### src/rtl/triangle_word_serializer.sv
`default_nettype none
// ============================================================================
//  Module      : triangle_word_serializer
//  Description : Transmit side of the triangle word stream. Accepts one
//                Triangle3D + Color per valid/ready handshake, packs it into
//                six 32-bit data words and emits them into the outbound word
//                FIFO. Each frame is one FRAME_START word, 6 data words per
//                triangle (triangles back-to-back), then one FRAME_END word.
//  Revision    : 1.0 - initial release
// ----------------------------------------------------------------------------
//  Ports
//    clk              in   1    system clock
//    rst              in   1    synchronous reset, active-high
//    tri_valid        in   1    triangle + color presented
//    tri_last         in   1    presented triangle closes the frame
//    tri_vertices_in  in   144  {p.x,p.y,p.z,q.x,q.y,q.z,r.x,r.y,r.z}, 16b each
//    tri_color_in     in   24   {r,g,b}, 8b each
//    tri_ready        out  1    triangle accepted when tri_valid & tri_ready
//    word_ready       in   1    downstream buffer can take a word
//    word_out         out  32   stream word
//    word_valid       out  1    word_out valid; transfer = valid & ready
//    frame_open       out  1    FRAME_START sent, FRAME_END not yet sent
//    collision        out  1    1-cycle pulse: captured w0 equals FRAME_END
// ============================================================================
module triangle_word_serializer #(
  parameter logic [31:0] FRAME_START = 32'd0,
  parameter logic [31:0] FRAME_END   = 32'd1
) (
  input  logic         clk,
  input  logic         rst,
  input  logic         tri_valid,
  input  logic         tri_last,
  input  logic [143:0] tri_vertices_in,
  input  logic [23:0]  tri_color_in,
  output logic         tri_ready,
  input  logic         word_ready,
  output logic [31:0]  word_out,
  output logic         word_valid,
  output logic         frame_open,
  output logic         collision
);

  // --------------------------------------------------------------------------
  // State encoding
  // --------------------------------------------------------------------------
  localparam logic [2:0] S_IDLE  = 3'd0;
  localparam logic [2:0] S_START = 3'd1;
  localparam logic [2:0] S_DATA  = 3'd2;
  localparam logic [2:0] S_GAP   = 3'd3;
  localparam logic [2:0] S_END   = 3'd4;

  localparam logic [2:0] C_LAST_IDX = 3'd5;

  // --------------------------------------------------------------------------
  // Registers
  // --------------------------------------------------------------------------
  logic [2:0]  r_state;
  logic [2:0]  r_idx;
  logic        r_last;
  logic        r_collision;
  logic [31:0] r_w0, r_w1, r_w2, r_w3, r_w4, r_w5;

  // --------------------------------------------------------------------------
  // Field extraction from the input triangle and color
  // --------------------------------------------------------------------------
  logic [15:0] w_px, w_py, w_pz;
  logic [15:0] w_qx, w_qy, w_qz;
  logic [15:0] w_rx, w_ry, w_rz;
  logic [7:0]  w_cr, w_cg, w_cb;

  assign w_px = tri_vertices_in[143:128];
  assign w_py = tri_vertices_in[127:112];
  assign w_pz = tri_vertices_in[111:96];
  assign w_qx = tri_vertices_in[95:80];
  assign w_qy = tri_vertices_in[79:64];
  assign w_qz = tri_vertices_in[63:48];
  assign w_rx = tri_vertices_in[47:32];
  assign w_ry = tri_vertices_in[31:16];
  assign w_rz = tri_vertices_in[15:0];

  assign w_cr = tri_color_in[23:16];
  assign w_cg = tri_color_in[15:8];
  assign w_cb = tri_color_in[7:0];

  // --------------------------------------------------------------------------
  // Packed data words, computed from the live inputs and captured on accept
  // --------------------------------------------------------------------------
  logic [31:0] w_pack0, w_pack1, w_pack2, w_pack3, w_pack4, w_pack5;

  assign w_pack0 = {w_py, w_px};
  assign w_pack1 = {w_qx, w_pz};
  assign w_pack2 = {w_qz, w_qy};
  assign w_pack3 = {w_ry, w_rx};
  assign w_pack4 = {w_cg, w_cr, w_rz};
  assign w_pack5 = {24'h00_0000, w_cb};

  // --------------------------------------------------------------------------
  // Handshakes. tri_ready and word_valid are decoded from disjoint state
  // sets, so an accept and a word transfer can never happen in one cycle.
  // --------------------------------------------------------------------------
  logic w_accept;
  logic w_xfer;

  assign tri_ready  = (r_state == S_IDLE) || (r_state == S_GAP);
  assign word_valid = (r_state == S_START) || (r_state == S_DATA) ||
                      (r_state == S_END);
  assign w_accept   = tri_valid && tri_ready;
  assign w_xfer     = word_valid && word_ready;

  // The frame is open once FRAME_START has left and stays open until the
  // FRAME_END word has been transferred.
  assign frame_open = (r_state == S_DATA) || (r_state == S_GAP) ||
                      (r_state == S_END);
  assign collision  = r_collision;

  // --------------------------------------------------------------------------
  // Output word mux. Driven purely from registered state so that it is
  // stable under backpressure.
  // --------------------------------------------------------------------------
  logic [31:0] w_data_word;

  always_comb begin
    w_data_word = r_w0;
    case (r_idx)
      3'd0:    w_data_word = r_w0;
      3'd1:    w_data_word = r_w1;
      3'd2:    w_data_word = r_w2;
      3'd3:    w_data_word = r_w3;
      3'd4:    w_data_word = r_w4;
      3'd5:    w_data_word = r_w5;
      default: w_data_word = r_w0;
    endcase
  end

  always_comb begin
    word_out = 32'h0000_0000;
    case (r_state)
      S_START: word_out = FRAME_START;
      S_DATA:  word_out = w_data_word;
      S_END:   word_out = FRAME_END;
      default: word_out = 32'h0000_0000;
    endcase
  end

  // --------------------------------------------------------------------------
  // Capture registers
  // --------------------------------------------------------------------------
  always_ff @(posedge clk) begin
    if (rst) begin
      r_w0        <= 32'h0000_0000;
      r_w1        <= 32'h0000_0000;
      r_w2        <= 32'h0000_0000;
      r_w3        <= 32'h0000_0000;
      r_w4        <= 32'h0000_0000;
      r_w5        <= 32'h0000_0000;
      r_last      <= 1'b0;
      r_collision <= 1'b0;
    end else begin
      // Diagnostic only: a w0 equal to FRAME_END would be misread by the
      // receiver as the end of frame; the word is still sent unmodified.
      r_collision <= w_accept && (w_pack0 == FRAME_END);
      if (w_accept) begin
        r_w0   <= w_pack0;
        r_w1   <= w_pack1;
        r_w2   <= w_pack2;
        r_w3   <= w_pack3;
        r_w4   <= w_pack4;
        r_w5   <= w_pack5;
        r_last <= tri_last;
      end
    end
  end

  // --------------------------------------------------------------------------
  // Frame state machine
  // --------------------------------------------------------------------------
  always_ff @(posedge clk) begin
    if (rst) begin
      r_state <= S_IDLE;
      r_idx   <= 3'd0;
    end else begin
      case (r_state)
        S_IDLE: begin
          if (w_accept) begin
            r_state <= S_START;
            r_idx   <= 3'd0;
          end
        end

        S_START: begin
          if (w_xfer) begin
            r_state <= S_DATA;
            r_idx   <= 3'd0;
          end
        end

        S_DATA: begin
          if (w_xfer) begin
            if (r_idx == C_LAST_IDX) begin
              r_idx   <= 3'd0;
              r_state <= r_last ? S_END : S_GAP;
            end else begin
              r_idx <= r_idx + 3'd1;
            end
          end
        end

        // Between triangles of one frame: the next triangle continues the
        // frame directly with its data words, no new FRAME_START.
        S_GAP: begin
          if (w_accept) begin
            r_state <= S_DATA;
            r_idx   <= 3'd0;
          end
        end

        S_END: begin
          if (w_xfer) begin
            r_state <= S_IDLE;
          end
        end

        default: begin
          r_state <= S_IDLE;
          r_idx   <= 3'd0;
        end
      endcase
    end
  end

endmodule
`default_nettype wire

### config.mk
export PLATFORM = ihp-sg13g2
export DESIGN_NAME = triangle_word_serializer
export DESIGN_NICKNAME = d
export VERILOG_FILES = /design/src/rtl/triangle_word_serializer.sv
export SDC_FILE = /design/constraint.sdc
export NUM_CORES = 1
export LEC_CHECK = 0
export BUFFER_PORTS_ARGS = -buffer_cell sg13g2_buf_4
export CORE_ASPECT_RATIO = 0.9
export CORE_MARGIN = 30
export CORE_UTILIZATION = 25
export DETAILED_ROUTE_END_ITERATION = 10
export PLACE_DENSITY_LB_ADDON = 0.1
export SLEW_MARGIN = 40
export SYNTH_ARGS = -nofsm -noshare
export SYNTH_HDL_FRONTEND = slang
export SYNTH_SLANG_ARGS = --single-unit
### constraint.sdc
create_clock -name clk -period 1.6 [get_ports clk]
set_clock_uncertainty 0.2 [all_clocks]
set_input_delay 0.24 -clock clk [delete_from_list [all_inputs] [get_ports clk]]
set_output_delay 0.24 -clock clk [all_outputs]
set_load 0.02 [all_outputs]
# ---- Yosys cells after proc, flatten, opt, wreduce, memory -nomap -nowiden
# Cells that the tools add are included.
dict set report word_totals {
  rom_bits 0
  ff_bits 176
  latchBits 0
  ram_bits 0
  n_memories 0
  elab_cells 55
  inputBits 173
}
dict set report classes {
  reduce_logical 12
  n_shift 0
  n_lt_le_gt_ge 0
  n_div 0
  mul 0
  n_mux 14
  eq_ne 17
  bitwise 1
  addsub 1
}
# operator n
set op_table {}
lappend op_table {{$pmux 32 s5} 1}
lappend op_table {{$pmux 32 s2} 1}
lappend op_table {{$eq 32x1->1 const B} 1}
lappend op_table {{$mux 3} 10}
lappend op_table {{$pmux 3 s5} 1}
lappend op_table {{$eq 3x2->1 const B} 4}
lappend op_table {{$pmux 3 s4} 1}
lappend op_table {{$ne 2x2->1 const B} 5}
lappend op_table {{$eq 3x3->1 const B} 3}
lappend op_table {{$eq 3x1->1 const B} 2}
lappend op_table {{$reduce_and 6->1} 1}
lappend op_table {{$logic_or 1x1->1} 5}
lappend op_table {{$ne 2x1->1 const B} 2}
lappend op_table {{$reduce_and 4->1} 1}
lappend op_table {{$add 3x1->3 const B} 1}
lappend op_table {{$logic_and 1x1->1} 3}
lappend op_table {{$logic_not 3->1} 1}
lappend op_table {{$reduce_or 2->1} 1}
lappend op_table {{$not 1->1} 1}

# ---- Depth between registers and ports, before layout
# Gate-level depths: netlist of the first run.
dict set report logic_depth {
  depth_word 6
  ltp_mapped 8
}

# ---- Least setup slack after synthesis of the first run
# No wires, ideal clock.
dict set report synth_path {
  kind {reg-to-output}
  startpoint {register r_idx[1]}
  endpoint {output port word_out[0]}
  t_required_ps 1160
  setup_slack_ps 213
  t_arrival_ps 947
  path_stages_with_launch 8
  n_path_buf 4
  path_cell_list {dfrbpq_1 -> buf_4 -> buf_8 -> buf_2 -> buf_2 -> a22oi_1 -> a21o_1 -> a21oi_1}
}
dict set report synth_between {
  elab_chain_len 3
  elab_cells_between_ends 7
  cone_classes {eq/ne: 5; mux: 2}
}
# item line
set synth_lines {}
lappend synth_lines {{start, declared} 58} ;# logic [2:0] r_idx;
lappend synth_lines {{start signal, assigned} 203} ;# r_idx <= r_idx + 3'd1;
lappend synth_lines {{$eq 3x3->1, or another cell as far along} 124} ;# case (r_idx)
lappend synth_lines {{$pmux 32 s5 *} 124}
lappend synth_lines {{$pmux 32 s2 *} 137} ;# case (r_state)
lappend synth_lines {{end, declared} 37} ;# output logic [31:0] word_out,
# Mark *: on every way between the ends. The rest lies on a longest branch, timed or not.

# ---- Final worst setup path of the first run
dict set report layout_path {
  startpoint {register r_idx[1]}
  endpoint {output port word_out[30]}
}
# Same word-level chain as after synthesis.

==> results_dict.tcl, run 1 <==
set metrics [dict create \
    grt_pass1_vias 10300 \
    die-width_um 343 \
    path_common_cell "buf_4" \
    netlist_area_um2 18000 \
    start_util 0.252 \
    required_ns 1.16 \
    rows 67 \
    vias_per_cell 5.18 \
    instances_no_fill 1737 \
    wl_metal3_um 27300 \
    firstDrtPassIters 6 \
    clkSlewWorstSetupHoldPaths_ns 0.02 \
    cts_tree "done" \
    worstSetupEndpointType "output pin" \
    drv_fanout 1 \
    crit_path_start_kind "register" \
    yosysSeqAreaShare 0.478 \
    hold_path.startpoint "r_w1[19]" \
    wl_metal4_um 608 \
    routed.top_layer "Metal5" \
    wl_um 54100 \
    holdCritPathClass "reg -> reg" \
    grt.overflow.total 0 \
    drive_gt1_frac 0.340 \
    synth_warnings 1 \
    synth_compound_area_frac 0.177 \
    clk_latency_ns 0.29 \
    finalHoldViolCount 0 \
    power.leakage_uw 2.94 \
    path_max_fanout 7 \
    finalSetupTns_ns -3.74 \
    drc_errors 0 \
    tightest_slew_ns 0.239 \
    die_y_um 315 \
    io-pin-count 209 \
    well_tap_count 0 \
    cts_root_buf "buf_16" \
    reg2reg_from "r_state[1]" \
    wl_per_cell_um 31.1 \
    ir_worst_vdd_mv 10.7 \
    drv_slew 0 \
    synth.avg_cell_area_um2 17.5 \
    final_common_cell "nand2_1" \
    synth_comb_area_leader "simple AND/OR/NAND/NOR gates" \
    slew_headroom 0.905 \
    clock.fmax_ghz 0.564 \
    ys_ff_latch 176 \
    critical_path.top_delay_family "buffers and inverters" \
    crit_chain "buf_8 -> buf_4 -> mux2_1 -> a22oi_1 -> or2_1 -> a21oi_2 -> buf_4" \
    wl_metal2_um 26200 \
    cp.arrival_ns 1.33 \
    fin_crit_ns 1.77 \
    area_growth_pct 57.1 \
    grt_antenna_before_repair 0 \
    status "complete, but fails checks" \
    clockBufferDepth 3 \
    final_nets 1896 \
    critical_path_class "reg -> out" \
    critPathSlowestCell "dfrbpq_2" \
    dr.first_iter.drc_count 268 \
    power_uw 16300 \
    synthCells 1030 \
    cp-startpoint "r_idx[1]" \
    ant_nets 0 \
    n_antenna_cell 0 \
    mostFrequentLayoutCells "nand2_1, buf_4, tiehi, dfrbpq_1, dlygate4sd3_1" \
    critPathMaxStageDelay_ns 0.20 \
    grt_max_degree 17 \
    port_buffers 208 \
    final_util 0.396 \
    synthXorXnorAreaFrac 0.00161 \
    grtUsageTotal 0.0656 \
    finalSetupViolations 32 \
    setup_slack_ns -0.173 \
    yosys.area_share.simple 0.206 \
    grt_setup_unrepaired "yes" \
    failed_checks "max-fanout violations, negative setup slack" \
    core_um2 71600 \
    route.vias.total 8989 \
    synth_mux_area_frac 0.0445 \
    gp_congestion 0.534 \
    critical_path_buf_inv_count 3 \
    power.density_nw_per_um2 574 \
    dpl.hpwl_um 44300 \
    die_area_um2 108000 \
    post-route-period-util 1.11 \
    grt_pass1_wl_um 78000 \
    dp.cells 1487 \
    synth_cell_types 36 \
    drv.max_cap_violation_count 0 \
    clock-sinks 176 \
    h-tree-depth 5 \
    numCtsBuffers 49 \
]
## synthesized netlist by cell type (all sizes together)
library cell / number / area share
nor3: 9 / 0.0049
a22oi: 58 / 0.035
nand2: 348 / 0.16
nor4: 7 / 0.0042
nand4: 3 / 0.0018
o21ai: 6 / 0.0030
xnor2: 1 / 0.00081
and2: 4 / 0.0020
dfrbpq: 176 / 0.48
buf: 92 / 0.091
xor2: 1 / 0.00081
nand2b: 6 / 0.0030
mux4: 2 / 0.0042
nand3b: 3 / 0.0021
nor2b: 8 / 0.0042
nor2: 8 / 0.0034
tiehi: 1 / 0.00040
mux2: 40 / 0.040
inv: 6 / 0.0018
nand3: 3 / 0.0015
or4: 1 / 0.00081
a21o: 5 / 0.0035
or2: 31 / 0.016
a21oi: 206 / 0.13
and3: 3 / 0.0021
a221oi: 2 / 0.0016
## power breakdown
group          internal (uW)  total, uW  switching (uW)
sequential              6760       6990             233
combinational           1490       3020            1530
clock                   4470       6250            1790
total                  12700      16300            3550
## flip-flops by register name, indices dropped and copies added, names as in the netlist
name and flops:
r_w0 32, r_w1 32, r_w2 32, r_w3 32
r_w4 32, r_w5 8, r_idx 3, r_state 3
collision 1, r_last 1
## final cells by class
class,instances,area [um2]
fill,4502,43300
sequential,176,8630
timing repair buffer,559,8140
multi-input combinational,755,7930
clock buffer,49,2220
tie,176,1280
clock inverter,16,87.1
inverter,6,32.7
## cells by family after synthesis
kind of cell    Yosys count
compound gates          277
xor+xnor                  2
buf+inv                  98
flops                   176
mux                      42
other cells               1
simple gates            434
## routing by layer
| layer | vias to the layer above | global-route usage |
|---|---|---|
| Metal4 | 2 | 0.00154 |
| Metal2 | 4055 | 0.142 |
| Metal3 | 77 | 0.121 |
| Metal5 | - | 0 |
| Metal1 | 4855 | - |
## what timing repair did
| action | 4_1_cts | 5_1_grt |
|---|---|---|
| setup buffers | 13 | 3 |
| setup endpoints to repair | 33 | 33 |
| cloned | 0 | 0 |
| pin swaps | 39 | 37 |
| hold endpoints to repair | 171 | 0 |
| gates resized for setup | 75 | 23 |
| hold buffers | 171 | 0 |
## worst min-delay path: cells and delay by family, from the launching register on
kind            cells  cell delay, ns
flops               1            0.17
simple gates        1            0.04
compound gates      1            0.05
## path summary, 6_finish.rpt
path	endpoint	slack (ns)	cells after the start
max	word_out[30]	-0.17	7
min	r_w1[19]	0.09	2
max reg2reg	r_w2[12]	0.15	6
min reg2reg	r_w1[19]	0.09	2
## through the flow
| stage | hold WS [ns] | worst slack (ns) | cell area, um2 |
|---|---|---|---|
| final | 0.0947 | -0.173 | 28300 |
| after global routing | 0.110 | -0.276 | 28300 |
| after CTS | 0.0885 | -0.231 | 28100 |
| after detailed placement | 0.0908 | -0.00453 | 22500 |
| after global placement | 0.0856 | -0.00341 | 22500 |
| after floorplan | 0.0766 | 0.213 | 19300 |
Power figures use the tool's default switching activity.
==> run 2, diff against run 1 <==
CTS_BUF_LIST = sg13g2_buf_4 sg13g2_buf_8   (was unset)
==> results_dict.tcl, run 2 (synthesis gave the netlist of run 1 again) <==
set metrics [dict create \
    drc_errors 0 \
    worstHoldEndpoint "r_w5[6]" \
    final_util 0.385 \
    firstDrtPassIters 4 \
    rrSetupSlack_ns 0.14 \
    wl_um 54200 \
    finalSetupTns_ns -4.66 \
    port_buffers 208 \
    crit_chain "buf_16 -> buf_16 -> mux2_1 -> a22oi_1 -> or2_1 -> a21oi_2 -> buf_8" \
    drv_slew 0 \
    wl_metal3_um 27100 \
    wl_metal2_um 26600 \
    clock.fmax_ghz 0.555 \
    die_y_um 315 \
    gp_congestion 0.534 \
    rows 67 \
    power.leakage_uw 2.97 \
    wl_per_cell_um 31.1 \
    holdCritPathClass "reg -> reg" \
    worstSetupEndpointType "output pin" \
    tightest_slew_ns 0.249 \
    r2r_end "r_w2[12]" \
    cts_root_buf "buf_8" \
    grt.overflow.total 0 \
    slew_headroom 0.901 \
    dpl.hpwl_um 44300 \
    ant_nets 0 \
    area_growth_pct 52.8 \
    critPathSlowestCell "dfrbpq_2" \
    crit_path_start_kind "register" \
    seq_area_um2 8630 \
    grt_pass1_vias 10300 \
    start_util 0.252 \
    drv_fanout 1 \
    critical_path_class "reg -> out" \
    clock-sinks 176 \
    finalSetupViolations 32 \
    final_common_cell "nand2_1" \
    mostFrequentLayoutCells "nand2_1, buf_4, tiehi, dfrbpq_1, dlygate4sd3_1" \
    clkSlewWorstSetupHoldPaths_ns 0.03 \
    post-route-period-util 1.13 \
    cts_tree "done" \
    setup_slack_ns -0.201 \
    final_area_um2 27600 \
    place_area_um2 22500 \
    hold_path.startpoint "r_w5[6]" \
    grt_pass1_wl_um 78000 \
    h-tree-depth 5 \
    power_uw 13700 \
    reg2reg_from "r_state[1]" \
    die-width_um 343 \
    well_tap_count 0 \
    route.vias.total 8961 \
    wl_metal4_um 493 \
    die_area_um2 108000 \
    whs_ns 0.0970 \
    status "complete, but fails checks" \
    finalHoldViolCount 0 \
    numCtsBuffers 49 \
    grt_setup_unrepaired "yes" \
    fin_crit_ns 1.80 \
    power.density_nw_per_um2 497 \
    n_antenna_cell 0 \
    fill_cells 4570 \
    ir_worst_vdd_mv 17.7 \
    grt_max_degree 17 \
    core_um2 71600 \
    path_max_fanout 8 \
    dr.first_iter.drc_count 313 \
    required_ns 1.16 \
    drv.max_cap_violation_count 0 \
    clockBufferDepth 3 \
    grt_antenna_before_repair 0 \
    path_common_cell "buf_16" \
    cp.arrival_ns 1.36 \
    failed_checks "max-fanout violations, negative setup slack" \
    drive_gt1_frac 0.343 \
    critPathMaxStageDelay_ns 0.22 \
    clk_latency_ns 0.31 \
    grtUsageTotal 0.0656 \
    final_nets 1902 \
    multiInputGateArea_um2 7950 \
    io-pin-count 209 \
    vias_per_cell 5.14 \
    ff2ff_path_depth 6 \
    min_path_cells 2 \
]
run 2: cell count changes in the layout (fill, tap and decap cells not counted), moves of 2 or more:
cell and delta:
a21oi_1 -2, a21oi_2 +2, buf_1 +3, buf_4 -5, buf_2 -3, buf_8 +55
buf_16 -44
run 2: area by class of cell:
class                   instances  area share
multi-input cells             755       0.288
flip-flops and latches        176       0.313
clock inverters                16     0.00316
tie cells                     176      0.0463
repair buffers                565       0.306
inverters                       6     0.00118
clock buffers                  49      0.0419
run 2: through the flow:
| stage | worst slack, ns | cells |
|---|---|---|
| floorplan | 0.213 | 1205 |
| global placement | -0.00341 | 1487 |
| detailed placement | -0.00453 | 1487 |
| CTS | -0.243 | 1738 |
| global route | -0.319 | 1743 |
| finish | -0.201 | 1743 |
run 2: how the worst max path moves through the flow:
| stage | startpoint | to | slack, ns | depth (start not counted) |
|---|---|---|---|---|
| detailed placement | r_idx[1] | word_out[11] | -0.005 | 7 |
| CTS | r_idx[1] | word_out[20] | -0.24 | 7 |
| global placement | r_idx[1] | word_out[11] | -0.003 | 7 |
| floorplan | r_idx[1] | word_out[0] | 0.21 | 7 |
| finish | r_idx[1] | word_out[22] | -0.20 | 7 |
| global route | r_idx[1] | word_out[20] | -0.32 | 9 |
run 2: what timing repair did:
action,4_1_cts,5_1_grt
resized for setup,88,33
endpoints found under the setup margin,33,34
pin swaps,48,46
hold buffers,171,0
endpoints found under the hold margin,173,0
setup buffers,16,7
run 2: per-layer routing:
metal   part of all wire  global-route usage
Metal2              0.49               0.141
Metal3              0.50               0.121
Metal4            0.0091             0.00158
Metal5                 0                   0
run 2: power by group:
part	switching, uW	total, uW	internal [uW]
logic	1530	3030	1510
clock network	1400	3680	2270
registers	237	6980	6750
run 2: critical path: cells and delay by family (launching register included):
kind / cells / cell delay, ns
muxes: 1 / 0.17
and+or+nand+nor: 1 / 0.15
AOI/OAI and AO/OA: 2 / 0.24
buffers and inverters: 3 / 0.28
DFF: 1 / 0.22
==> run 3, diff against run 2 <==
PLACE_DENSITY = 0.52   (was unset)
PLACE_DENSITY_LB_ADDON = unset   (was 0.1)
==> results_dict.tcl, run 3 (synthesis gave the netlist of run 1 again) <==
set metrics [dict create \
    dp.cells 1483 \
    grt_antenna_before_repair 0 \
    path_max_fanout 7 \
    grt_pass1_vias 10100 \
    route.vias.total 9040 \
    dpl.hpwl_um 44800 \
    dr.first_iter.drc_count 342 \
    cp-startpoint "r_idx[1]" \
    crit_chain "buf_8 -> nor2_2 -> mux2_2 -> buf_8 -> buf_8 -> a22oi_1 -> a21oi_2 -> buf_8" \
    mostFrequentLayoutCells "nand2_1, buf_4, tiehi, dfrbpq_1, dlygate4sd3_1" \
    port_buffers 208 \
    die_y_um 315 \
    die-width_um 343 \
    ant_nets 0 \
    critical_path_class "reg -> out" \
    holdCritPathClass "reg -> reg" \
    critical_path_buf_inv_count 4 \
    ff2ff_path_depth 8 \
    finalHoldViolCount 0 \
    grt_setup_unrepaired "yes" \
    drv_slew 0 \
    drv_fanout 1 \
    hold_path.startpoint "r_w1[14]" \
    worstSetupEndpointType "output pin" \
    fill_cells 4494 \
    io-pin-count 209 \
    grtUsagemetal2 0.149 \
    grt-busiest-layer "Metal2" \
    min_path_cells 2 \
    gp_congestion 0.548 \
    ir_worst_vdd_mv 15.8 \
    cts_root_buf "buf_8" \
    numCtsBuffers 49 \
    drc_errors 0 \
    cp.arrival_ns 1.37 \
    failed_checks "max-fanout violations, negative setup slack" \
    clock.fmax_ghz 0.551 \
    wl_per_cell_um 31.5 \
    grtUsageTotal 0.0659 \
    area_growth_pct 52.5 \
    final_common_cell "nand2_1" \
    grt_max_degree 17 \
    finalSetupTns_ns -5.51 \
    path_common_cell "buf_8" \
    pre_cts_ws_ns -0.0377 \
    rows 67 \
    fin_crit_ns 1.81 \
    cts_tree "done" \
    clockBufferDepth 3 \
    critical_path.top_delay_family "buffers and inverters" \
    grt_use_metal3 0.116 \
    well_tap_count 0 \
    core_um2 71600 \
    whs_ns 0.0943 \
    grt_pass1_wl_um 78100 \
    grt.overflow.total 0 \
    post-route-period-util 1.13 \
    start_util 0.252 \
    tightest_slew_ns 0.319 \
    critPathMaxStageDelay_ns 0.23 \
    wl_um 54600 \
    die_area_um2 108000 \
    drive_gt1_frac 0.344 \
    clk_latency_ns 0.31 \
    firstDrtPassIters 4 \
    final_nets 1895 \
    h-tree-depth 5 \
    rrSetupSlack_ns 0.12 \
    crit_path_start_kind "register" \
    drv.max_cap_violation_count 0 \
    critPathSlowestCell "dfrbpq_2" \
    status "complete, but fails checks" \
    finalSetupViolations 32 \
    power.leakage_uw 2.98 \
    use_metal4 0.00138 \
    n_antenna_cell 0 \
    setup_slack_ns -0.214 \
    instances_no_fill 1736 \
    final_util 0.384 \
    required_ns 1.16 \
    clock-sinks 176 \
    clkSlewWorstSetupHoldPaths_ns 0.03 \
    r2r_end "r_w1[29]" \
    slew_headroom 0.873 \
    vias_per_cell 5.21 \
    worstHoldEndpoint "r_w1[14]" \
    power.density_nw_per_um2 499 \
    reg2reg_from "r_state[0]" \
]
-- run 3: cell types whose count changed in the layout (fill, tap and decap cells not counted), sizes merged --
cell  previous run  this run
buf            443       436
-- run 3: metrics by stage --
step	power (uW)	area, um2
floorplan	9030	19300
CTS	13700	27200
finish	13700	27500
global route	14300	27500
detailed placement	9660	22400
global placement	9640	22400
-- run 3: repair_timing --
item | CTS | global route
endpoints found under the setup margin | 33 | 69
pin swaps | 42 | 49
setup buffers | 7 | 11
gates resized for setup | 91 | 25
hold buffers | 171 | 0
endpoints found under the hold margin | 172 | 0
-- run 3: worst max path at each step --
stage,cells after the start,end,slack (ns)
2_1_floorplan,7,word_out[0],0.21
3_3_place_gp,8,word_out[22],-0.02
3_5_place_dp,8,word_out[22],-0.04
4_1_cts,8,word_out[26],-0.26
5_1_grt,8,word_out[24],-0.32
6_report,8,word_out[17],-0.21
-- run 3: worst reg2reg max path, stage delays in order, from the launching register on --
cell      delay (ns)
dfrbpq_1        0.21
xnor2_1         0.11
and3_2          0.25
buf_8           0.11
buf_8           0.08
buf_8           0.08
buf_4           0.12
nand2_1         0.10
a21oi_1         0.07
-- run 3: report_power, final --
part	switching (uW)	internal [uW]	total (uW)
registers	239	6750	6990
logic	1540	1500	3040
clock network	1420	2270	3690
-- run 3: metal layers --
metal	up-vias	wire, um
Metal1	4863	-
Metal2	4106	27800
Metal4	0	570
Metal5	-	0
Metal3	71	26200
-- run 3: layout make-up --
class,count,area (um2),area share
timing repair buffer,558,8360,0.304
tie,176,1280,0.0465
inverter,6,32.7,0.00119
multi-input combinational,755,7950,0.289
clock buffer,49,1160,0.0420
sequential,176,8630,0.314
clock inverter,16,87.1,0.00317
